[config.mk]
export PLATFORM = asap7
export DESIGN_NAME = bus_sequencer
export DESIGN_NICKNAME = d
export VERILOG_FILES = /design/src/rtl/bus_sequencer.sv
export SDC_FILE = /design/constraint.sdc
export NUM_CORES = 1
export LEC_CHECK = 0
export ABC_AREA = 1
export BUFFER_PORTS_ARGS = -buffer_cell BUFx2_ASAP7_75t_R
export CORE_ASPECT_RATIO = 0.6
export CORE_UTILIZATION = 50
export CORNER = BC
export CTS_BUF_LIST = BUFx2_ASAP7_75t_R
export DETAILED_ROUTE_END_ITERATION = 8
export MAX_ROUTING_LAYER = M5
export PLACE_DENSITY = 0.7
export SYNTH_ARGS = -nofsm -noshare
export SYNTH_HDL_FRONTEND = slang
export SYNTH_SLANG_ARGS = --single-unit
[constraint.sdc]
# times in ps, capacitances in fF
create_clock -name i_clock -period 320 [get_ports i_clock]
set_clock_uncertainty 15 [all_clocks]
set_input_delay 48 -clock i_clock [delete_from_list [all_inputs] [get_ports i_clock]]
set_output_delay 48 -clock i_clock [all_outputs]
set_load 1 [all_outputs]
[src/rtl/bus_sequencer.sv]
// rtl/bus_sequencer.sv - tristate register bus initiator: request FIFO plus DRIVE/LATCH strobe sequencer
// Optional turnaround cycle between transfers is enabled by defining E800_BUS_TURNAROUND_EN.
module bus_sequencer #(
    parameter int c_regs      = 4,
    parameter int c_sel_width = 2,
    parameter int c_depth     = 4
) (
    input  logic                   i_clock,
    input  logic                   i_reset,
    input  logic                   i_req_valid,
    output logic                   o_req_ready,
    input  logic [c_sel_width-1:0] i_req_src,
    input  logic [c_sel_width-1:0] i_req_dst,
    output logic [c_regs-1:0]      o_enable_out,
    output logic [c_regs-1:0]      o_enable_in,
    output logic                   o_done,
    output logic                   o_error,
    output logic                   o_busy
);

    localparam int AW = (c_depth > 1) ? $clog2(c_depth) : 1;
    localparam int EW = 2 * c_sel_width;
    localparam logic [AW:0]            DEPTH   = (AW + 1)'(c_depth);
    localparam logic [AW:0]            CNT_ONE = (AW + 1)'(1);
    localparam logic [AW-1:0]          PTR_ONE = AW'(1);
    localparam logic [c_sel_width:0]   REGS    = (c_sel_width + 1)'(c_regs);

`ifdef E800_BUS_TURNAROUND_EN
    typedef enum logic [1:0] {S_IDLE, S_DRIVE, S_LATCH, S_GAP} state_t;
`else
    typedef enum logic [1:0] {S_IDLE, S_DRIVE, S_LATCH} state_t;
`endif

    state_t state_q, state_d;

    logic [EW-1:0]          mem_q [c_depth];
    logic [AW-1:0]          wr_ptr_q, wr_ptr_d;
    logic [AW-1:0]          rd_ptr_q, rd_ptr_d;
    logic [AW:0]            count_q, count_d;

    logic [c_sel_width-1:0] src_q, src_d;
    logic [c_sel_width-1:0] dst_q, dst_d;
    logic [c_regs-1:0]      enable_out_q, enable_out_d;
    logic [c_regs-1:0]      enable_in_q, enable_in_d;
    logic                   done_q, done_d;
    logic                   error_q, error_d;
    logic                   busy_q, busy_d;
    logic                   ready_q, ready_d;

    logic                   push;
    logic                   pop;
    logic                   launch;
    logic                   empty;
    logic [EW-1:0]          head;
    logic [c_sel_width-1:0] head_src;
    logic [c_sel_width-1:0] head_dst;
    logic                   head_legal;

    assign push     = i_req_valid && ready_q;
    assign empty    = (count_q == '0);
    assign head     = mem_q[rd_ptr_q];
    assign head_src = head[EW-1:c_sel_width];
    assign head_dst = head[c_sel_width-1:0];
    assign head_legal = (head_src != head_dst)
                     && ({1'b0, head_src} < REGS)
                     && ({1'b0, head_dst} < REGS);

    always_ff @(posedge i_clock) begin
        if (push) begin
            mem_q[wr_ptr_q] <= {i_req_src, i_req_dst};
        end
    end

    always_comb begin
        state_d = state_q;
        src_d   = src_q;
        dst_d   = dst_q;
        done_d  = 1'b0;
        error_d = 1'b0;
        pop     = 1'b0;
        launch  = 1'b0;

        case (state_q)
            S_IDLE:  launch = 1'b1;
            S_DRIVE: state_d = S_LATCH;
            S_LATCH: begin
                done_d = 1'b1;
`ifdef E800_BUS_TURNAROUND_EN
                state_d = S_GAP;
`else
                // Without turnaround the next transfer's drive strobe replaces this one on the same edge.
                state_d = S_IDLE;
                launch  = 1'b1;
`endif
            end
`ifdef E800_BUS_TURNAROUND_EN
            S_GAP: begin
                state_d = S_IDLE;
                launch  = 1'b1;
            end
`endif
            default: state_d = S_IDLE;
        endcase

        // An illegal head is dropped in a single cycle and flagged; it never reaches the strobes.
        if (launch && !empty) begin
            pop = 1'b1;
            if (head_legal) begin
                state_d = S_DRIVE;
                src_d   = head_src;
                dst_d   = head_dst;
            end else begin
                state_d = S_IDLE;
                error_d = 1'b1;
            end
        end

        for (int k = 0; k < c_regs; k++) begin
            enable_out_d[k] = ((state_d == S_DRIVE) || (state_d == S_LATCH))
                           && (src_d == c_sel_width'(k));
            enable_in_d[k]  = (state_d == S_LATCH) && (dst_d == c_sel_width'(k));
        end

        wr_ptr_d = push ? (wr_ptr_q + PTR_ONE) : wr_ptr_q;
        rd_ptr_d = pop  ? (rd_ptr_q + PTR_ONE) : rd_ptr_q;
        count_d  = count_q;
        if (push && !pop) begin
            count_d = count_q + CNT_ONE;
        end else if (!push && pop) begin
            count_d = count_q - CNT_ONE;
        end

        busy_d  = (count_d != '0) || (state_d != S_IDLE);
        ready_d = (count_d != DEPTH);
    end

    always_ff @(posedge i_clock or posedge i_reset) begin
        if (i_reset) begin
            state_q      <= S_IDLE;
            wr_ptr_q     <= '0;
            rd_ptr_q     <= '0;
            count_q      <= '0;
            src_q        <= '0;
            dst_q        <= '0;
            enable_out_q <= '0;
            enable_in_q  <= '0;
            done_q       <= 1'b0;
            error_q      <= 1'b0;
            busy_q       <= 1'b0;
            ready_q      <= 1'b1;
        end else begin
            state_q      <= state_d;
            wr_ptr_q     <= wr_ptr_d;
            rd_ptr_q     <= rd_ptr_d;
            count_q      <= count_d;
            src_q        <= src_d;
            dst_q        <= dst_d;
            enable_out_q <= enable_out_d;
            enable_in_q  <= enable_in_d;
            done_q       <= done_d;
            error_q      <= error_d;
            busy_q       <= busy_d;
            ready_q      <= ready_d;
        end
    end

    assign o_enable_out = enable_out_q;
    assign o_enable_in  = enable_in_q;
    assign o_done       = done_q;
    assign o_error      = error_q;
    assign o_busy       = busy_q;
    assign o_req_ready  = ready_q;

endmodule

[asap7_excerpts/config.mk]
# Excerpt of asap7/config.mk
# The design's config.mk overrides what is set with ?=.
export DONT_USE_CELLS          = *x1p*_ASAP7* *xp*_ASAP7*
export DONT_USE_CELLS          += SDF* ICG*
export PLACE_DENSITY ?= 0.60
export MIN_ROUTING_LAYER       ?= M2
export MIN_CLK_ROUTING_LAYER   ?= M4
export MAX_ROUTING_LAYER       ?= M7
[asap7_excerpts/tech.lef]
# Excerpt of asap7/lef/asap7_tech_1x_201209.lef
LAYER M1
  TYPE ROUTING ;
  DIRECTION VERTICAL ;
  PITCH 0.036 ;
  WIDTH 0.018 ;
END M1
LAYER M2
  TYPE ROUTING ;
  DIRECTION HORIZONTAL ;
  WIDTH 0.018 ;
  PITCH 0.045 0.036 ;
END M2
LAYER M3
  TYPE ROUTING ;
  DIRECTION VERTICAL ;
  PITCH 0.036 ;
  WIDTH 0.018 ;
END M3
LAYER M4
  TYPE ROUTING ;
  DIRECTION HORIZONTAL ;
  PITCH 0.048 ;
  WIDTH 0.024 ;
END M4
LAYER M5
  TYPE ROUTING ;
  DIRECTION VERTICAL ;
  PITCH 0.048 ;
  WIDTH 0.024 ;
END M5
LAYER M6
  TYPE ROUTING ;
  DIRECTION HORIZONTAL ;
  PITCH 0.064 ;
  WIDTH 0.032 ;
END M6
LAYER M7
  TYPE ROUTING ;
  DIRECTION VERTICAL ;
  PITCH 0.064 ;
  WIDTH 0.032 ;
  TYPE ROUTING ;
  DIRECTION VERTICAL ;
END M7
# Excerpt of asap7/lef/asap7sc7p5t_28_R_1x_220121a.lef
SITE asap7sc7p5t
  CLASS CORE ;
  SIZE 0.054 BY 0.270 ;
END asap7sc7p5t
[asap7_excerpts/setRC.tcl]
# Excerpt of asap7/setRC.tcl
# Resistance in kohm and capacitance in fF, per um of wire. Final timing uses extracted values instead.
set_layer_rc -layer M2 -resistance 4.62311E-02 -capacitance 1.84542E-01
set_layer_rc -layer M3 -resistance 3.63251E-02 -capacitance 1.53955E-01
set_layer_rc -layer M4 -resistance 2.03083E-02 -capacitance 1.89434E-01
set_layer_rc -layer M5 -resistance 1.93005E-02 -capacitance 1.71593E-01
set_layer_rc -layer M6 -resistance 1.18619E-02 -capacitance 1.76146E-01
set_layer_rc -layer M7 -resistance 1.25311E-02 -capacitance 1.47030E-01
set_wire_rc -signal -resistance 3.23151E-02 -capacitance 1.73323E-01
set_wire_rc -clock -resistance 5.13971E-02 -capacitance 1.44549E-01
[asap7_excerpts/cells.lib]
/* An excerpt, not the whole library; the values are those that the flow read. It holds, for a
   selection of cell families, the type with the most instances after synthesis of the first run.
   Some cells of the worst setup path after layout of the first run are included. Some of that
   path's arcs have their delay table, in full. All files have the units and conditions of the
   first. Everything else is left out. */
/* asap7/lib/NLDM/asap7sc7p5t_AO_RVT_FF_nldm_211120.lib.gz */
library (asap7sc7p5t_AO_RVT_FF_nldm_211120) {
  delay_model : table_lookup;
  capacitive_load_unit (1,ff);
  leakage_power_unit : "1pW";
  time_unit : "1ps";
  voltage_unit : "1V";
  input_threshold_pct_fall : 50;
  input_threshold_pct_rise : 50;
  nom_temperature : 0;
  nom_voltage : 0.77;
  output_threshold_pct_fall : 50;
  output_threshold_pct_rise : 50;
  slew_lower_threshold_pct_fall : 10;
  slew_lower_threshold_pct_rise : 10;
  slew_upper_threshold_pct_fall : 90;
  slew_upper_threshold_pct_rise : 90;
  operating_conditions (PVT_0P77V_0C) {
    process : 1;
    temperature : 0;
    voltage : 0.77;
  }
  cell (AO21x1_ASAP7_75t_R) {
    area : 0.08748;
    leakage_power () {
      value : 82.0151;
    }
    pin (Y) {
      direction : output;
      function : "(A1 * A2) + (B)";
    }
    pin (A1) {
      direction : input;
      capacitance : 0.620008;
      rise_capacitance : 0.620008;
      fall_capacitance : 0.611597;
    }
    pin (A2) {
      direction : input;
      capacitance : 0.634173;
      rise_capacitance : 0.634173;
      fall_capacitance : 0.634001;
    }
    pin (B) {
      direction : input;
      capacitance : 0.634463;
      rise_capacitance : 0.626818;
      fall_capacitance : 0.634463;
    }
  }
}
/* asap7/lib/NLDM/asap7sc7p5t_INVBUF_RVT_FF_nldm_220122.lib.gz */
library (asap7sc7p5t_INVBUF_RVT_FF_nldm_211120) {
  cell (INVx1_ASAP7_75t_R) {
    area : 0.04374;
    leakage_power () {
      value : 32.6162;
    }
    pin (Y) {
      direction : output;
      function : "!A";
    }
    pin (A) {
      direction : input;
      capacitance : 0.683716;
      rise_capacitance : 0.683678;
      fall_capacitance : 0.683716;
    }
  }
}
/* asap7/lib/NLDM/asap7sc7p5t_SIMPLE_RVT_FF_nldm_211120.lib.gz */
library (asap7sc7p5t_SIMPLE_RVT_FF_nldm_250407) {
  lu_table_template (delay_template_7x7) {
    variable_1 : input_net_transition;
    variable_2 : total_output_net_capacitance;
  }
  cell (NAND2x2_ASAP7_75t_R) {
    area : 0.1458;
    pin (Y) {
      direction : output;
      function : "(!A) + (!B)";
      timing () {
        related_pin : "A";
        timing_sense : negative_unate;
        timing_type : combinational;
        cell_rise (delay_template_7x7) {
          index_1 ("5, 10, 20, 40, 80, 160, 320");
          index_2 ("1.44, 2.88, 5.76, 11.52, 23.04, 46.08, 92.16");
          values ( \
            "7.70223, 9.71987, 13.6363, 21.3366, 36.6264, 67.135, 128.084", \
            "9.34862, 11.3785, 15.3199, 23.0438, 38.3531, 68.8662, 129.848", \
            "12.2252, 14.6549, 18.7669, 26.515, 41.8539, 72.3806, 133.367", \
            "16.3774, 19.5022, 24.8643, 33.517, 48.88, 79.4439, 140.475", \
            "22.4811, 26.5498, 33.5988, 44.9362, 62.9085, 93.5507, 154.657", \
            "31.7285, 37.1278, 46.3945, 61.2255, 84.9883, 121.485, 183.076", \
            "46.8582, 53.7978, 65.5195, 85.1937, 116.415, 164.683, 238.864" \
          );
        }
      }
    }
    pin (A) {
      direction : input;
      capacitance : 2.09909;
      rise_capacitance : 2.09909;
      fall_capacitance : 2.03619;
    }
    pin (B) {
      direction : input;
      capacitance : 2.22176;
      rise_capacitance : 2.21795;
      fall_capacitance : 2.22176;
    }
  }
  cell (NOR2x1_ASAP7_75t_R) {
    area : 0.08748;
    cell_leakage_power : 45.8729;
    leakage_power () {
      value : 45.8729;
    }
    pin (Y) {
      direction : output;
      function : "(!A * !B)";
      timing () {
        related_pin : "B";
        timing_sense : negative_unate;
        timing_type : combinational;
        cell_fall (delay_template_7x7) {
          index_1 ("5, 10, 20, 40, 80, 160, 320");
          index_2 ("0.72, 1.44, 2.88, 5.76, 11.52, 23.04, 46.08");
          values ( \
            "5.76459, 7.58798, 11.061, 17.8188, 31.1867, 57.8425, 111.108", \
            "7.09374, 9.07232, 12.5792, 19.3799, 32.7821, 59.4597, 112.744", \
            "8.81029, 11.4265, 15.6103, 22.5113, 35.9617, 62.696, 115.993", \
            "11.1162, 14.5169, 20.0074, 28.5541, 42.3803, 69.1332, 122.453", \
            "14.1667, 18.6409, 25.8586, 37.1815, 54.4579, 82.1005, 135.469", \
            "18.2503, 24.149, 33.5791, 48.4299, 71.3225, 106.142, 161.47", \
            "23.5388, 31.4111, 43.8414, 63.4648, 93.5587, 139.744, 209.659" \
          );
        }
      }
    }
    pin (A) {
      direction : input;
      capacitance : 1.08944;
      rise_capacitance : 1.05275;
      fall_capacitance : 1.08944;
    }
    pin (B) {
      direction : input;
      capacitance : 1.10419;
      rise_capacitance : 1.10419;
      fall_capacitance : 1.10223;
    }
  }
  cell (XOR2x2_ASAP7_75t_R) {
    area : 0.16038;
    pin (Y) {
      direction : output;
      function : "(A * !B) + (!A * B)";
      timing () {
        related_pin : "A";
        timing_sense : non_unate;
        timing_type : combinational;
        cell_fall (delay_template_7x7) {
          index_1 ("5, 10, 20, 40, 80, 160, 320");
          index_2 ("1.44, 2.88, 5.76, 11.52, 23.04, 46.08, 92.16");
          values ( \
            "18.7489, 21.3266, 25.5636, 32.9249, 46.6309, 73.4954, 126.992", \
            "20.2846, 22.86, 27.0952, 34.4645, 48.1726, 75.0396, 128.57", \
            "23.4707, 26.0325, 30.2648, 37.6291, 51.3328, 78.2185, 131.709", \
            "28.8609, 31.5017, 35.8033, 43.1942, 56.9436, 83.8125, 137.337", \
            "36.4853, 39.239, 43.6695, 51.2201, 65.0607, 91.9903, 145.508", \
            "47.3014, 50.3441, 55.0196, 62.7482, 76.6215, 103.519, 157.153", \
            "63.3813, 66.7317, 71.8856, 79.9796, 93.9777, 120.892, 174.429" \
          );
        }
      }
    }
    pin (A) {
      direction : input;
      capacitance : 0.995826;
      rise_capacitance : 0.918719;
      fall_capacitance : 0.995826;
    }
    pin (B) {
      direction : input;
      capacitance : 1.08174;
      rise_capacitance : 1.08174;
      fall_capacitance : 1.0752;
    }
  }
}
/* asap7/lib/NLDM/asap7sc7p5t_SEQ_RVT_FF_nldm_220123.lib */
library (asap7sc7p5t_SEQ_RVT_FF_nldm_220123) {
  cell (DFFASRHQNx1_ASAP7_75t_R) {
    area : 0.37908;
    leakage_power () {
      value : 190.671;
    }
    pin (QN) {
      direction : output;
      function : "IQN";
    }
    pin (CLK) {
      direction : input;
      capacitance : 0.503152;
      rise_capacitance : 0.503152;
      fall_capacitance : 0.502958;
    }
    pin (D) {
      direction : input;
      capacitance : 0.623429;
      rise_capacitance : 0.623429;
      fall_capacitance : 0.620511;
    }
    pin (RESETN) {
      direction : input;
      capacitance : 0.802909;
      rise_capacitance : 0.802909;
      fall_capacitance : 0.800303;
    }
    pin (SETN) {
      direction : input;
      capacitance : 1.16446;
      rise_capacitance : 1.16211;
      fall_capacitance : 1.16446;
    }
    ff (IQN,IQNN) {
      clear : "!SETN";
      clocked_on : "CLK";
      next_state : "!D";
      preset : "!RESETN";
    }
  }
}
== Use of the excerpt's cells after synthesis of the first run ==
Cells by type
  NOR2x1: number 54, area of all instances 4.724 um2
  INVx1: number 27, area of all instances 1.181 um2
  DFFASRHQNx1: number 25, area of all instances 9.477 um2
  AO21x1: number 18, area of all instances 1.575 um2
  XOR2x2: number 8, area of all instances 1.283 um2
  NAND2x2: number 3, area of all instances 0.437 um2
  other types (14): number 75, area of all instances 10.950 um2
  all cells: number 210, area of all instances 29.627 um2

== Slew, load and delay along the final worst setup path of the first run ==
Loads are pin plus wire capacitance. Wire resistance can move a delay away from a plain table lookup.
Launch
  path type: reg-to-reg
  clock arrival at the launching flip-flop: 39.1 ps
Arc by arc
  DFFASRHQNx1: arc CLK -> QN, edge in and out rise -> fall, input wire delay 0.0 ps, input transition 27.5 ps, fanout 2, load 5.87 fF, cell delay 62.4 ps, arrival at the output 101.5 ps
  BUFx3: arc A -> Y, edge in and out fall -> fall, input wire delay 0.1 ps, input transition 42.1 ps, fanout 9, load 10.96 fF, cell delay 29.3 ps, arrival at the output 130.9 ps
  OAI21x1: arc A2 -> Y, edge in and out fall -> rise, input wire delay 3.2 ps, input transition 26.1 ps, fanout 1, load 1.38 fF, cell delay 13.5 ps, arrival at the output 147.7 ps
  NOR2x1: arc B -> Y, edge in and out rise -> fall, input wire delay 0.2 ps, input transition 17.4 ps, fanout 1, load 2.28 fF, cell delay 13.1 ps, arrival at the output 160.9 ps
  NOR2x2: arc B -> Y, edge in and out fall -> rise, input wire delay 0.2 ps, input transition 16.8 ps, fanout 4, load 4.34 fF, cell delay 13.2 ps, arrival at the output 174.3 ps
  XOR2x2: arc A -> Y, edge in and out rise -> fall, input wire delay 0.5 ps, input transition 18.8 ps, fanout 1, load 1.13 fF, cell delay 22.5 ps, arrival at the output 197.3 ps
  OAI21x1: arc A2 -> Y, edge in and out fall -> rise, input wire delay 0.0 ps, input transition 7.7 ps, fanout 7, load 9.51 fF, cell delay 30.4 ps, arrival at the output 227.8 ps
  NAND2x1: arc B -> Y, edge in and out rise -> fall, input wire delay 0.5 ps, input transition 61.8 ps, fanout 1, load 2.16 fF, cell delay 16.5 ps, arrival at the output 244.8 ps
  NAND2x2: arc A -> Y, edge in and out fall -> rise, input wire delay 0.2 ps, input transition 23.4 ps, fanout 3, load 4.29 fF, cell delay 17.5 ps, arrival at the output 262.5 ps
  INVx3: arc A -> Y, edge in and out rise -> fall, input wire delay 0.3 ps, input transition 21.0 ps, fanout 3, load 5.18 fF, cell delay 10.8 ps, arrival at the output 273.6 ps
  NOR2x2: arc A -> Y, edge in and out fall -> rise, input wire delay 0.6 ps, input transition 14.4 ps, fanout 1, load 0.69 fF, cell delay 7.6 ps, arrival at the output 281.8 ps
At the end point
  arrival: 281.8 ps
  data required time: 331.5 ps
  slack: 49.7 ps

==> metrics.log, run 1 <==
[metrics] count of state elements after synthesis: 41
[metrics] maximum number of pins on one net before global-route repair: 17
[metrics] Die X-Extent: roughly 12 um
[metrics] outcome: completed
[metrics] data arrival time of the critical path: 282 ps
[metrics] 1st-iter DRT viols: 18
[metrics] highest-delay cell along the critical path: DFFASRHQNx1_ASAP7_75t_R
[metrics] Final Max Tran Viols: 0
[metrics] Final Hold Fails: 0
[metrics] post-synthesis cell area: slightly below 30 um^2
[metrics] final antenna diode count: 0
[metrics] Min Clock Period, post-route: 270.3 ps
[metrics] post-synthesis area per instance: about 0.14 um^2
[metrics] path category of the worst min-delay check: input port to register
[metrics] GPL Wtd Cong: ~0.57
[metrics] sequential-to-total area share from yosys stat: 0.4774
[metrics] number of port buffers: 18
[metrics] GR Overflow Total: 0
[metrics] cell family with most CP delay: simple AND/OR/NAND/NOR gates
[metrics] final wirelength: 395 um
[metrics] series of cell instances along the critical path: BUFx3 -> OAI21x1 -> NOR2x1 -> NOR2x2 -> XOR2x2 -> OAI21x1 -> NAND2x1 -> NAND2x2 -> INVx3 -> NOR2x2
[metrics] category of the critical setup timing path: register to register
[metrics] number of buffers on the longest clock path: 2
[metrics] Worst EP required: between 300 and 400 ps
[metrics] ratio of cells with drive above 1 in the final layout: 0.2205
[metrics] Detailed Routing Iterations Pass 1: 4
[metrics] headroom to the max-slew limit: 0.6790
[metrics] initial core utilization: 0.5288
[metrics] number of placement rows: 21
[metrics] Post-route DRC: 0
[metrics] setup repair after global routing missed its margin: no
[metrics] complex-gate fraction of the synthesized area: 0.1422
[metrics] distinct cell type count of the synthesized netlist: 20
[metrics] H-tree levels: 2
[metrics] post_cts resized: 0
[metrics] xor and xnor fraction of the mapped netlist area: 0.05413
[metrics] share of the synthesized area in the top cell type: 0.3199
[metrics] number of hold buffers added after CTS: 0
[metrics] die outline height: around 8.0 um
[metrics] leading cell types by total area after synthesis: DFFASRHQNx1_ASAP7_75t_R 32%, NOR2x1_ASAP7_75t_R 16%, DFFHQNx1_ASAP7_75t_R 16%
[metrics] TritonCTS clock tree: done
[metrics] sum of net half-perimeters after detailed placement: 321.8 um
[metrics] clock edge transition at the registers on the reported setup and hold paths: 28 ps
[metrics] fmax: ~3700 MHz
[metrics] Final period util: 0.8448
[metrics] Clock Tree Root: BUFx2_ASAP7_75t_R
[metrics] routed vias/inst: between 5 and 6
[metrics] crit path max fanout: 9
[metrics] Top-Level Pins: 19
[metrics] count of warnings emitted by yosys: 1
[metrics] main combinational cell family by area after synthesis: simple AND/OR/NAND/NOR gates
[metrics] area share of fa/ha/maj cells after synthesis: 0
[metrics] core area: between 50 and 60 um^2
[metrics] Area Growth Syn to Fin: 12.10%
[metrics] GRT M2 Usage: 0.1501
[metrics] slew of the pin with the lowest slew margin: 102.7 ps
[metrics] maximum single-stage delay on the critical path: between 60 and 70 ps
[metrics] area enclosed by the die boundary: around 95 um^2
[metrics] combined global-route utilization of all metal layers: 0.07707
[metrics] CP Buf/Inv Count: 2
[metrics] M4 Resource Use GR: 0.02455
[metrics] M3 usage in global routing: 0.09965
[metrics] post-synthesis share of cell area spent on and, or, nand and nor gates: 0.2480
[metrics] global-route wire length before repair: 698 um
[metrics] Clock Latency Late Sink: 40 ps
[metrics] post-synth top area cell: DFFASRHQNx1_ASAP7_75t_R
[metrics] net count reported at finish: between 200 and 300
[metrics] number of clock sinks seen by CTS: 41
[metrics] setup-violating endpoint count in the final report: 0
[metrics] max-cap check violation count: 0
[metrics] final routed wire length divided by cell count: 1.334 um
[metrics] Setup crit end kind: register
[metrics] number of buffers inserted by post-CTS setup repair: 0
[metrics] vias in the first global route: 1,629
[metrics] critical path launch point type: register
[metrics] Mapped Cells: 210
[metrics] setup tns final: 0 ps
[metrics] busiest grt layer: M2
[metrics] number of clock buffers inserted by TritonCTS: 5
[metrics] via count: 1,631
[metrics] Final ANT Viol Nets: 0
-- cells in the final DEF, fill, tap and decap left out --
master | synthesis | routed
BUFx3_ASAP7_75t_R | 0 | 2
NOR2x2_ASAP7_75t_R | 6 | 6
XOR2x2_ASAP7_75t_R | 8 | 8
XNOR2x2_ASAP7_75t_R | 2 | 2
INVx3_ASAP7_75t_R | 3 | 4
AO21x1_ASAP7_75t_R | 18 | 18
OAI21x1_ASAP7_75t_R | 14 | 14
DFFASRHQNx1_ASAP7_75t_R | 25 | 25
OA21x2_ASAP7_75t_R | 3 | 3
TIEHIx1_ASAP7_75t_R | 1 | 25
INVx1_ASAP7_75t_R | 27 | 27
AND2x2_ASAP7_75t_R | 2 | 2
NOR2x1_ASAP7_75t_R | 54 | 54
INVx8_ASAP7_75t_R | 1 | 1
BUFx2_ASAP7_75t_R | 6 | 23
AND3x1_ASAP7_75t_R | 4 | 4
NAND2x2_ASAP7_75t_R | 3 | 3
INVx2_ASAP7_75t_R | 0 | 2
NAND2x1_ASAP7_75t_R | 9 | 9
AOI21x1_ASAP7_75t_R | 6 | 6
DFFHQNx1_ASAP7_75t_R | 16 | 16
-- synthesized netlist by cell type --
cell type / instances
NOR2x1_ASAP7_75t_R: 54
OA21x2_ASAP7_75t_R: 3
TIEHIx1_ASAP7_75t_R: 1
NAND2x1_ASAP7_75t_R: 9
NOR2x2_ASAP7_75t_R: 6
XNOR2x2_ASAP7_75t_R: 2
BUFx2_ASAP7_75t_R: 6
INVx1_ASAP7_75t_R: 27
INVx8_ASAP7_75t_R: 1
AND3x1_ASAP7_75t_R: 4
BUFx6f_ASAP7_75t_R: 2
DFFASRHQNx1_ASAP7_75t_R: 25
NAND2x2_ASAP7_75t_R: 3
INVx3_ASAP7_75t_R: 3
AND2x2_ASAP7_75t_R: 2
AO21x1_ASAP7_75t_R: 18
AOI21x1_ASAP7_75t_R: 6
OAI21x1_ASAP7_75t_R: 14
XOR2x2_ASAP7_75t_R: 8
DFFHQNx1_ASAP7_75t_R: 16
-- final timing paths --
check | start | end | slack, ps | cells after the start
worst max-delay path | rd_ptr_q[1] | o_enable_out[0] | 50 | 10
worst min-delay path | i_req_src[1] | mem_q[2][3] | 8 | 2
worst max register to register | rd_ptr_q[1] | o_enable_out[0] | 50 | 10
worst min register to register | state_q[1] | o_done | 22 | 1
max in group asynchronous | i_reset | dst_q[1] | 224 | 3
min in group asynchronous | i_reset | o_enable_out[3] | 12 | 2
-- stage by stage --
| step | worst slack (ps) | area [um^2] | instances | util | hold WS [ps] |
|---|---|---|---|---|---|
| after floorplan | 86.30 | 30.68 | 234 | - | 22.59 |
| after global placement | 59.59 | 32.66 | 288 | 0.5829 | 24.87 |
| after detailed placement | 54.96 | 32.66 | 288 | 0.5829 | 25.44 |
| after CTS | 49.98 | 33.21 | 296 | 0.5928 | 7.072 |
| after global routing | 42.12 | 33.21 | 296 | 0.5928 | 5.104 |
| final | 49.65 | 33.21 | 296 | 0.5928 | 7.538 |
-- per-layer routing --
metal  share of wire  vias up  wire, um
M1                 -      695         -
M2              0.50      864       197
M3              0.40       57       159
M4             0.068       15        27
M5             0.025        0        10
M6                 0        0         0
M7                 0        -         0
-- area by class of cell --
class,instances,area [um^2]
Clock buffer,5,0.3645
Fill cell,323,22.82
Sequential cell,41,14.14
Tap cell,42,1.225
Inverter,31,1.545
Multi-Input combinational cell,129,13.17
Tie cell,25,1.094
Clock inverter,3,0.1895
Timing Repair Buffer,20,1.487
-- kinds of logic after synthesis --
kind of cell,count (synthesis)
AND/OR/NAND/NOR,78
flip-flops,41
XOR/XNOR,10
buffers and inverters,39
AO/OA/AOI/OAI,41
other,1
-- sequential cells by signal (all words and copies together), names as in the netlist --
signal and flops:
count_q 3, dst_q 2, mem_q 16, o_busy 1, o_done 1, o_enable_in 4
o_enable_out 4, o_error 1, o_req_ready 1, rd_ptr_q 2, src_q 2, state_q 2
wr_ptr_q 2
Power of run 1 is not shown: default switching activity piles up to over one toggle a cycle in this logic, so the estimate is an artifact.
==> run 2, diff against run 1 <==
--- a/config.mk
+++ b/config.mk
@@ -5,7 +5,7 @@
 export SDC_FILE = /design/constraint.sdc
 export NUM_CORES = 1
 export LEC_CHECK = 0
-export ABC_AREA = 1
+export ABC_AREA = 0
 export BUFFER_PORTS_ARGS = -buffer_cell BUFx2_ASAP7_75t_R
 export CORE_ASPECT_RATIO = 0.6
 export CORE_UTILIZATION = 50
@@ -13,7 +13,7 @@
 export CTS_BUF_LIST = BUFx2_ASAP7_75t_R
 export DETAILED_ROUTE_END_ITERATION = 8
 export MAX_ROUTING_LAYER = M5
-export PLACE_DENSITY = 0.7
+export PLACE_DENSITY = 0.73
 export SYNTH_ARGS = -nofsm -noshare
 export SYNTH_HDL_FRONTEND = slang
 export SYNTH_SLANG_ARGS = --single-unit
==> constraint.sdc (replaced) <==
# times in ps, capacitances in fF
create_clock -name i_clock -period 230 [get_ports i_clock]
set_clock_uncertainty 15 [all_clocks]
set_input_delay 34.5 -clock i_clock [delete_from_list [all_inputs] [get_ports i_clock]]
set_output_delay 34.5 -clock i_clock [all_outputs]
set_load 1 [all_outputs]
==> run 2 against run 1 <==
Effect of this change:
- worst hold slack got worse by 2.7 ps
- utilization about the same
- sequential cell count unchanged
- non-clock buffer count increased by 13
- clock-buffer cell count increased by 1
- synthesized area increased by 3.1%
- synthesized cell count increased by 0.95%
- die area increased by 2.5%
- design area increased by 6.4%
- sequential share of layout area decreased by 2.6 points
- register-to-register slack got worse by 43 ps
- critical endpoint is now o_enable_in[3]
==> metrics.log, run 2 <==
[metrics] maximum single-stage delay on the critical path: 46 ps (-17 ps)
[metrics] setup repair after global routing missed its margin: no
[metrics] sequential-to-total area share from yosys stat: 0.4628 (-0.01458)
[metrics] number of buffers on the longest clock path: 2 (unchanged)
[metrics] Worst EP required: 243 ps (-88 ps)
[metrics] number of flip-flops in the largest register: 16 (unchanged)
[metrics] Area Growth Syn to Fin: 15.65%
[metrics] CP Buf/Inv Count: 1 (-1)
[metrics] post-synthesis cell area: 30.56 um^2 (+3.1%)
[metrics] crit path max fanout: 13 (+4)
[metrics] final routed wire length divided by cell count: 1.582 um (+19%)
[metrics] core area: 59.66 um^2 (+6.5%)
[metrics] Die X-Extent: 12.09 um (+1.3%)
[metrics] Top-Level Pins: 19 (unchanged)
[metrics] share of the synthesized area in the top cell type: 0.3101 (-0.009767)
[metrics] post-synthesis area per instance: 0.1442 um^2 (+2.2%)
[metrics] Final period util: 0.9716 (+0.1268)
[metrics] via count: 1,950 (+20%)
[metrics] highest-count cells in the layout ignoring fill and taps: 30 x INVx1_ASAP7_75t_R, 28 x BUFx2_ASAP7_75t_R, 25 x DFFASRHQNx1_ASAP7_75t_R, 25 x TIEHIx1_ASAP7_75t_R, 22 x NAND2x1_ASAP7_75t_R
[metrics] M3 usage in global routing: 0.1095 (+0.009837)
[metrics] number of placement rows: 22 (+4.8%)
[metrics] ratio of cells with drive above 1 in the final layout: 0.3371 (+0.1166)
[metrics] vias in the first global route: 1,804 (+11%)
[metrics] Final Max Tran Viols: 0 (unchanged)
[metrics] Clock Latency Late Sink: 41 ps (about the same)
[metrics] category of the critical setup timing path: register to register
[metrics] leading cell types by total area after synthesis: DFFASRHQNx1_ASAP7_75t_R 31%, DFFHQNx1_ASAP7_75t_R 15%, NAND2x1_ASAP7_75t_R 6.3%
[metrics] Max rail drop VDD: about 20,000 uV
[metrics] headroom to the max-slew limit: 0.6010 (-0.07799)
[metrics] sum of net half-perimeters after detailed placement: 388.4 um (+21%)
[metrics] register with the highest flop count: mem_q
[metrics] Min Clock Period, post-route: 223.5 ps (-46.88 ps)
[metrics] clock edge transition at the registers on the reported setup and hold paths: 27 ps (about the same)
[metrics] Post-route DRC: 0 (unchanged)
[metrics] net count reported at finish: 273 (+5.0%)
[metrics] number of clock buffers inserted by TritonCTS: 5 (unchanged)
[metrics] Clock Tree Root: BUFx2_ASAP7_75t_R
[metrics] internal reg-to-reg setup slack: 7 ps (-43 ps)
[metrics] R2R Path End: o_enable_in[3]
[metrics] count of placed standard cells in the final layout, fillers left out: 311 (+5.1%)
[metrics] power per cell area: roughly 50,000 nW/um^2
[metrics] post-route cell area: 35.34 um^2 (+6.4%)
[metrics] H-tree levels: 2 (unchanged)
[metrics] count of warnings emitted by yosys: 1 (unchanged)
[metrics] busiest grt layer: M2
[metrics] placed instance area: 34.37 um^2 (+5.2%)
[metrics] path category of the worst min-delay check: input port to asynchronous set/reset pin
[metrics] distinct cell type count of the synthesized netlist: 33 (+65%)
[metrics] Final ANT Viol Nets: 0 (unchanged)
[metrics] TritonCTS clock tree: done
[metrics] Register-to-Register Path Depth: 7 (-3)
[metrics] M4 Resource Use GR: 0.02232 (-0.002226)
[metrics] Setup crit end kind: register
[metrics] initial core utilization: 0.5122 (-0.01653)
[metrics] number of placed instances with taps included: 298 (+3.5%)
[metrics] Mapped Cells: 212 (+0.95%)
[metrics] GR Overflow Total: 0 (unchanged)
[metrics] final wirelength: 492 um (+25%)
[metrics] top_reg_cell synth: DFFASRHQNx1_ASAP7_75t_R
[metrics] Final Hold Fails: 0 (unchanged)
[metrics] async set-reset flop share out of synthesis: 0.6098 (unchanged)
[metrics] post-synth top area cell: DFFASRHQNx1_ASAP7_75t_R
[metrics] outcome: completed
[metrics] max-cap check violation count: 0 (unchanged)
[metrics] fmax: 4475 MHz (+21%)
[metrics] series of cell instances along the critical path: BUFx6f -> AND2x2 -> AO211x2 -> AO221x1 -> NAND2x1 -> OA211x2 -> AND3x1
[metrics] cell family with most CP delay: compound AO/OA/AOI/OAI gates
[metrics] Detailed Routing Iterations Pass 1: 2 (-2)
[metrics] number of clock sinks seen by CTS: 41 (unchanged)
[metrics] global-route wire length before repair: 841 um (+20%)
[metrics] area enclosed by the die boundary: 97.40 um^2 (+2.5%)
[metrics] final antenna diode count: 0 (unchanged)
[metrics] commonest cells in the netlist: 30 x INVx1_ASAP7_75t_R, 25 x DFFASRHQNx1_ASAP7_75t_R, 22 x NAND2x1_ASAP7_75t_R
[metrics] Static Leakage: about 18 nW
[metrics] die outline height: 8.055 um (+1.2%)
[metrics] count of state elements after synthesis: 41 (unchanged)
[metrics] highest-delay cell along the critical path: DFFASRHQNx1_ASAP7_75t_R
[metrics] GPL Wtd Cong: 0.5991 (+6.0%)
[metrics] GRT M2 Usage: 0.1782 (+0.02811)
[metrics] 1st-iter DRT viols: 69 (+51)
[metrics] combined global-route utilization of all metal layers: 0.08589 (+0.008817)
[metrics] data arrival time of the critical path: 237 ps (-45 ps)
[metrics] setup-violating endpoint count in the final report: 0 (unchanged)
[metrics] maximum number of pins on one net before global-route repair: 21 (+4)
[metrics] routed vias/inst: 6.270 (+14%)
[metrics] critical path launch point type: register
[metrics] most used standard cell by instance count after synthesis: INVx1_ASAP7_75t_R
[metrics] startpoint of the lowest-slack register-to-register path: rd_ptr_q[1]
[metrics] commonest non-fill, non-tap cell in the layout: INVx1_ASAP7_75t_R
[metrics] slew of the pin with the lowest slew margin: 127.7 ps (+24.96 ps)
[metrics] number of port buffers: 18 (unchanged)
[run 2: cell types whose count changed after synthesis, moves of 7 or more]
cell	before	now
NOR2x1_ASAP7_75t_R	54	9
OAI21x1_ASAP7_75t_R	14	3
OR3x1_ASAP7_75t_R	0	10
XOR2x2_ASAP7_75t_R	8	0
OA211x2_ASAP7_75t_R	0	7
AO21x1_ASAP7_75t_R	18	11
OA21x2_ASAP7_75t_R	3	13
NAND2x1_ASAP7_75t_R	9	22
[run 2: what timing repair did]
action | in CTS | in global routing
gates resized for setup | 0 | 1
endpoints found under the hold margin | 16 | 0
endpoints found under the setup margin | 0 | 8
setup buffers | 0 | 1
hold buffers | 4 | 0
[run 2: worst max path at each step]
| stage | to | slack (ps) | from | depth (start not counted) |
|---|---|---|---|---|
| final | o_enable_in[3] | 7 | rd_ptr_q[1] | 7 |
| after global placement | src_q[1] | 10 | rd_ptr_q[0] | 7 |
| after floorplan | o_enable_out[0] | -6 | rd_ptr_q[1] | 8 |
| after detailed placement | src_q[0] | 8 | rd_ptr_q[1] | 8 |
| after global routing | o_enable_out[2] | 0.8 | rd_ptr_q[1] | 8 |
| after CTS | src_q[0] | 4 | rd_ptr_q[1] | 8 |
[run 2: cells by family (layout without fill, tap and decap cells)]
| group | count (synthesis) | in the layout | synth area share |
|---|---|---|---|
| AO/OA/AOI/OAI | 54 | 54 | 0.2190 |
| flip-flops | 41 | 41 | 0.4628 |
| XOR/XNOR | 9 | 9 | 0.04771 |
| other | 1 | 25 | 0.001431 |
| AND/OR/NAND/NOR | 65 | 65 | 0.1942 |
| buffers and inverters | 42 | 73 | 0.07490 |
[run 2: final cells by class]
class	instances	area (um^2)
Tap cell	44	1.283
Sequential cell	41	14.14
Timing Repair Buffer	33	2.624
Inverter	32	1.473
Multi-Input combinational cell	128	14.14
Tie cell	25	1.094
Clock inverter	2	0.1458
Clock buffer	6	0.4374
Fill cell	336	24.32
[run 2: routing by layer]
| layer | wire [um] | share of wire | vias to the layer above |
|---|---|---|---|
| M7 | 0 | 0 | - |
| M1 | - | - | 782 |
| M4 | 38 | 0.077 | 14 |
| M5 | 9 | 0.018 | 0 |
| M6 | 0 | 0 | 0 |
| M2 | 235 | 0.48 | 1061 |
| M3 | 208 | 0.42 | 93 |
[run 2: metrics by stage]
step,setup TNS (ps),power [mW],hold slack (ps),utilization,setup WS (ps)
5_1_grt,0,1.808,4.890,0.5924,0.8098
6_report,0,1.744,4.824,0.5924,6.528
4_1_cts,0,1.742,4.238,0.5907,3.525
3_5_place_dp,0,1.615,29.51,0.5760,7.530
3_3_place_gp,0,1.604,29.20,0.5760,9.661
2_1_floorplan,-22.67,1.473,23.08,-,-5.849
[run 2: report_power, final]
group	switching (mW)	internal (mW)
logic	0.521	0.538
clock network	0.0903	0.0400
registers	0.0944	0.461
total	0.705	1.04
Power figures use the tool's default switching activity.
==> run 3, diff against run 2 <==
--- a/config.mk
+++ b/config.mk
@@ -6,14 +6,14 @@
 export NUM_CORES = 1
 export LEC_CHECK = 0
 export ABC_AREA = 0
-export BUFFER_PORTS_ARGS = -buffer_cell BUFx2_ASAP7_75t_R
 export CORE_ASPECT_RATIO = 0.6
 export CORE_UTILIZATION = 50
 export CORNER = BC
 export CTS_BUF_LIST = BUFx2_ASAP7_75t_R
 export DETAILED_ROUTE_END_ITERATION = 8
+export DONT_BUFFER_PORTS = 1
 export MAX_ROUTING_LAYER = M5
-export PLACE_DENSITY = 0.73
+export PLACE_DENSITY = 0.7
 export SYNTH_ARGS = -nofsm -noshare
 export SYNTH_HDL_FRONTEND = slang
 export SYNTH_SLANG_ARGS = --single-unit
==> run 3 against run 2 <==
Effect of this change:
- critical path depth stayed put
- first-iteration DRC count fell by 16%
- power is 0.62% higher
- via count up 1.4%
- die area unchanged
- critical path type unchanged
- largest cell class unchanged
==> metrics.log, run 3 (synthesis results as in run 2) <==
[metrics] max-cap check violation count: 0 (unchanged)
[metrics] Final Hold Fails: 0 (unchanged)
[metrics] outcome: completed
[metrics] area enclosed by the die boundary: 97.40 um^2 (unchanged)
[metrics] slew of the pin with the lowest slew margin: 128.2 ps (+0.5156 ps)
[metrics] Setup crit end kind: register
[metrics] Min Clock Period, post-route: 224.0 ps (+0.5636 ps)
[metrics] Clock Tree Root: BUFx2_ASAP7_75t_R
[metrics] category of the critical setup timing path: register to register
[metrics] setup-violating endpoint count in the final report: 0 (unchanged)
[metrics] fmax: 4464 MHz (-0.25%)
[metrics] final routed wire length divided by cell count: 1.618 um (+2.3%)
[metrics] power per cell area: 50,300 nW/um^2 (+1.9%)
[metrics] Max rail drop VDD: 20,910 uV (+5.0%)
[metrics] Clock Latency Late Sink: 40 ps (about the same)
[metrics] combined global-route utilization of all metal layers: 0.08502 (-0.0008655)
[metrics] register with the highest flop count: mem_q
[metrics] data arrival time of the critical path: 235 ps (-2 ps)
[metrics] TritonCTS clock tree: done
[metrics] core area: 59.66 um^2 (unchanged)
[metrics] critical path launch point type: register
[metrics] post-route setup slack: 5.964 ps (-0.5636 ps)
[metrics] number of buffers on the longest clock path: 2 (unchanged)
[metrics] vias in the first global route: 1,823 (+1.1%)
[metrics] initial core utilization: 0.5122 (unchanged)
[metrics] routed vias/inst: 6.507 (+3.8%)
[metrics] final antenna diode count: 0 (unchanged)
[metrics] CP Buf/Inv Count: 2 (+1)
[metrics] number of clock sinks seen by CTS: 41 (unchanged)
[metrics] number of clock buffers inserted by TritonCTS: 5 (unchanged)
[metrics] ratio of cells with drive above 1 in the final layout: 0.3192 (-0.01785)
[metrics] crit path max fanout: 5 (-8)
[metrics] Final ANT Viol Nets: 0 (unchanged)
[metrics] highest-count cells in the layout ignoring fill and taps: 30 x INVx1_ASAP7_75t_R, 25 x DFFASRHQNx1_ASAP7_75t_R, 25 x TIEHIx1_ASAP7_75t_R
[metrics] via count: 1,978 (+1.4%)
[metrics] Final period util: 0.9741 (+0.002450)
[metrics] path category of the worst min-delay check: input port to asynchronous set/reset pin
[metrics] most repeated library cell on the critical path: OA211x2_ASAP7_75t_R
[metrics] die outline height: 8.055 um (unchanged)
[metrics] number of placement rows: 22 (unchanged)
[metrics] internal reg-to-reg setup slack: 6 ps (about the same)
[metrics] R2R Path End: src_q[1]
[metrics] number of port buffers: 0 (-18)
[metrics] Die X-Extent: 12.09 um (unchanged)
[metrics] Register-to-Register Path Depth: 7 (unchanged)
[metrics] Static Leakage: 17.52 nW (-2.6%)
[metrics] startpoint of the lowest-slack register-to-register path: rd_ptr_q[0]
[metrics] sum of net half-perimeters after detailed placement: 377.7 um (-2.8%)
[metrics] GPL Wtd Cong: 0.5643 (-5.8%)
[metrics] Detailed Routing Iterations Pass 1: 2 (unchanged)
[metrics] H-tree levels: 2 (unchanged)
[metrics] Top-Level Pins: 19 (unchanged)
[metrics] maximum number of pins on one net before global-route repair: 21 (unchanged)
[metrics] commonest non-fill, non-tap cell in the layout: INVx1_ASAP7_75t_R
[metrics] GR Overflow Total: 0 (unchanged)
[metrics] number of flip-flops in the largest register: 16 (unchanged)
[metrics] Area Growth Syn to Fin: 14.17%
[metrics] highest-delay cell along the critical path: DFFASRHQNx1_ASAP7_75t_R
[metrics] clock edge transition at the registers on the reported setup and hold paths: 26 ps (about the same)
[metrics] final wirelength: 492 um (unchanged)
[metrics] Final Max Tran Viols: 0 (unchanged)
[metrics] Post-route DRC: 0 (unchanged)
[metrics] maximum single-stage delay on the critical path: 51 ps (+6 ps)
[metrics] global-route wire length before repair: 832 um (-1.1%)
[metrics] setup repair after global routing missed its margin: no
[metrics] net count reported at finish: 266 (-2.6%)
[metrics] 1st-iter DRT viols: 58 (-16%)
[metrics] series of cell instances along the critical path: INVx1 -> OA211x2 -> OR2x6 -> XNOR2x1 -> BUFx6f -> OA211x2 -> AOI21x1
[metrics] Worst EP required: 241 ps (-3 ps)
[metrics] cell family with most CP delay: compound AO/OA/AOI/OAI gates
[metrics] headroom to the max-slew limit: 0.5994 (-0.001612)
[metrics] overall power consumption: 1.755 mW (+0.62%)
[metrics] filler cell count in the final layout: 315 (-6.3%)
[metrics] Place WS: 7.839 ps (+0.3096 ps)
-- run 3: cell count changes in the layout (fill, tap and decap cells not counted) --
cell / delta
INVx3_ASAP7_75t_R: -2
BUFx6f_ASAP7_75t_R: +1
INVx2_ASAP7_75t_R: +1
BUFx2_ASAP7_75t_R: -7
-- run 3: per-stage QoR --
| step | utilization | area (um^2) | setup TNS (ps) | instances | hold slack [ps] |
|---|---|---|---|---|---|
| floorplan | - | 31.73 | -22.67 | 236 | 23.08 |
| global placement | 0.5565 | 33.20 | 0 | 281 | 23.40 |
| detailed placement | 0.5565 | 33.20 | 0 | 281 | 23.54 |
| CTS | 0.5831 | 34.79 | 0 | 303 | 5.874 |
| global route | 0.5848 | 34.89 | 0 | 304 | 4.374 |
| finish | 0.5848 | 34.89 | 0 | 304 | 5.320 |
-- run 3: layer usage --
| metal | routed length (um) | GRT usage |
|---|---|---|
| M2 | 228 | 0.1725 |
| M3 | 207 | 0.1095 |
| M4 | 47 | 0.02557 |
| M5 | 8 | 0.01544 |
| M6 | 0 | - |
| M7 | 0 | - |
-- run 3: area by class of cell --
class                      instances  area [um^2]  area share
sequential                        41        14.14      0.4053
multi-input combinational        128        14.14      0.4053
timing repair buffer              26        2.187     0.06268
inverter                          32        1.473     0.04221
tap                               44        1.283     0.03677
tie                               25        1.094     0.03134
clock buffer                       7       0.5103     0.01463
clock inverter                     1      0.05832    0.001672
-- run 3: worst max path at each step --
stage / endpoint / start / cells past startpoint
after floorplan: o_enable_out[0] / rd_ptr_q[1] / 8
after global placement: o_enable_out[0] / rd_ptr_q[0] / 7
after detailed placement: o_enable_out[2] / rd_ptr_q[1] / 8
after CTS: src_q[1] / rd_ptr_q[1] / 8
after global routing: src_q[1] / rd_ptr_q[0] / 7
final: src_q[1] / rd_ptr_q[0] / 7
-- run 3: power breakdown --
part	leakage [nW]	internal, mW	switching (mW)
Clock	0.337	0.0419	0.0851
Combinational	12.0	0.548	0.526
Sequential	5.15	0.461	0.0933
-- run 3: repair_timing --
item,CTS,global route
endpoints found under the setup margin,0,7
gates resized for setup,0,1
hold endpoints to repair,35,0
setup buffers,0,1
hold buffers,14,0
-- run 3: worst register-to-register path, delay by kind of cell (launching register included) --
| kind | cells | stage delay [ps] |
|---|---|---|
| buf+inv | 2 | 35 |
| flops | 1 | 51 |
| compound gates | 3 | 69 |
| xor+xnor | 1 | 19 |
| simple gates | 1 | 21 |
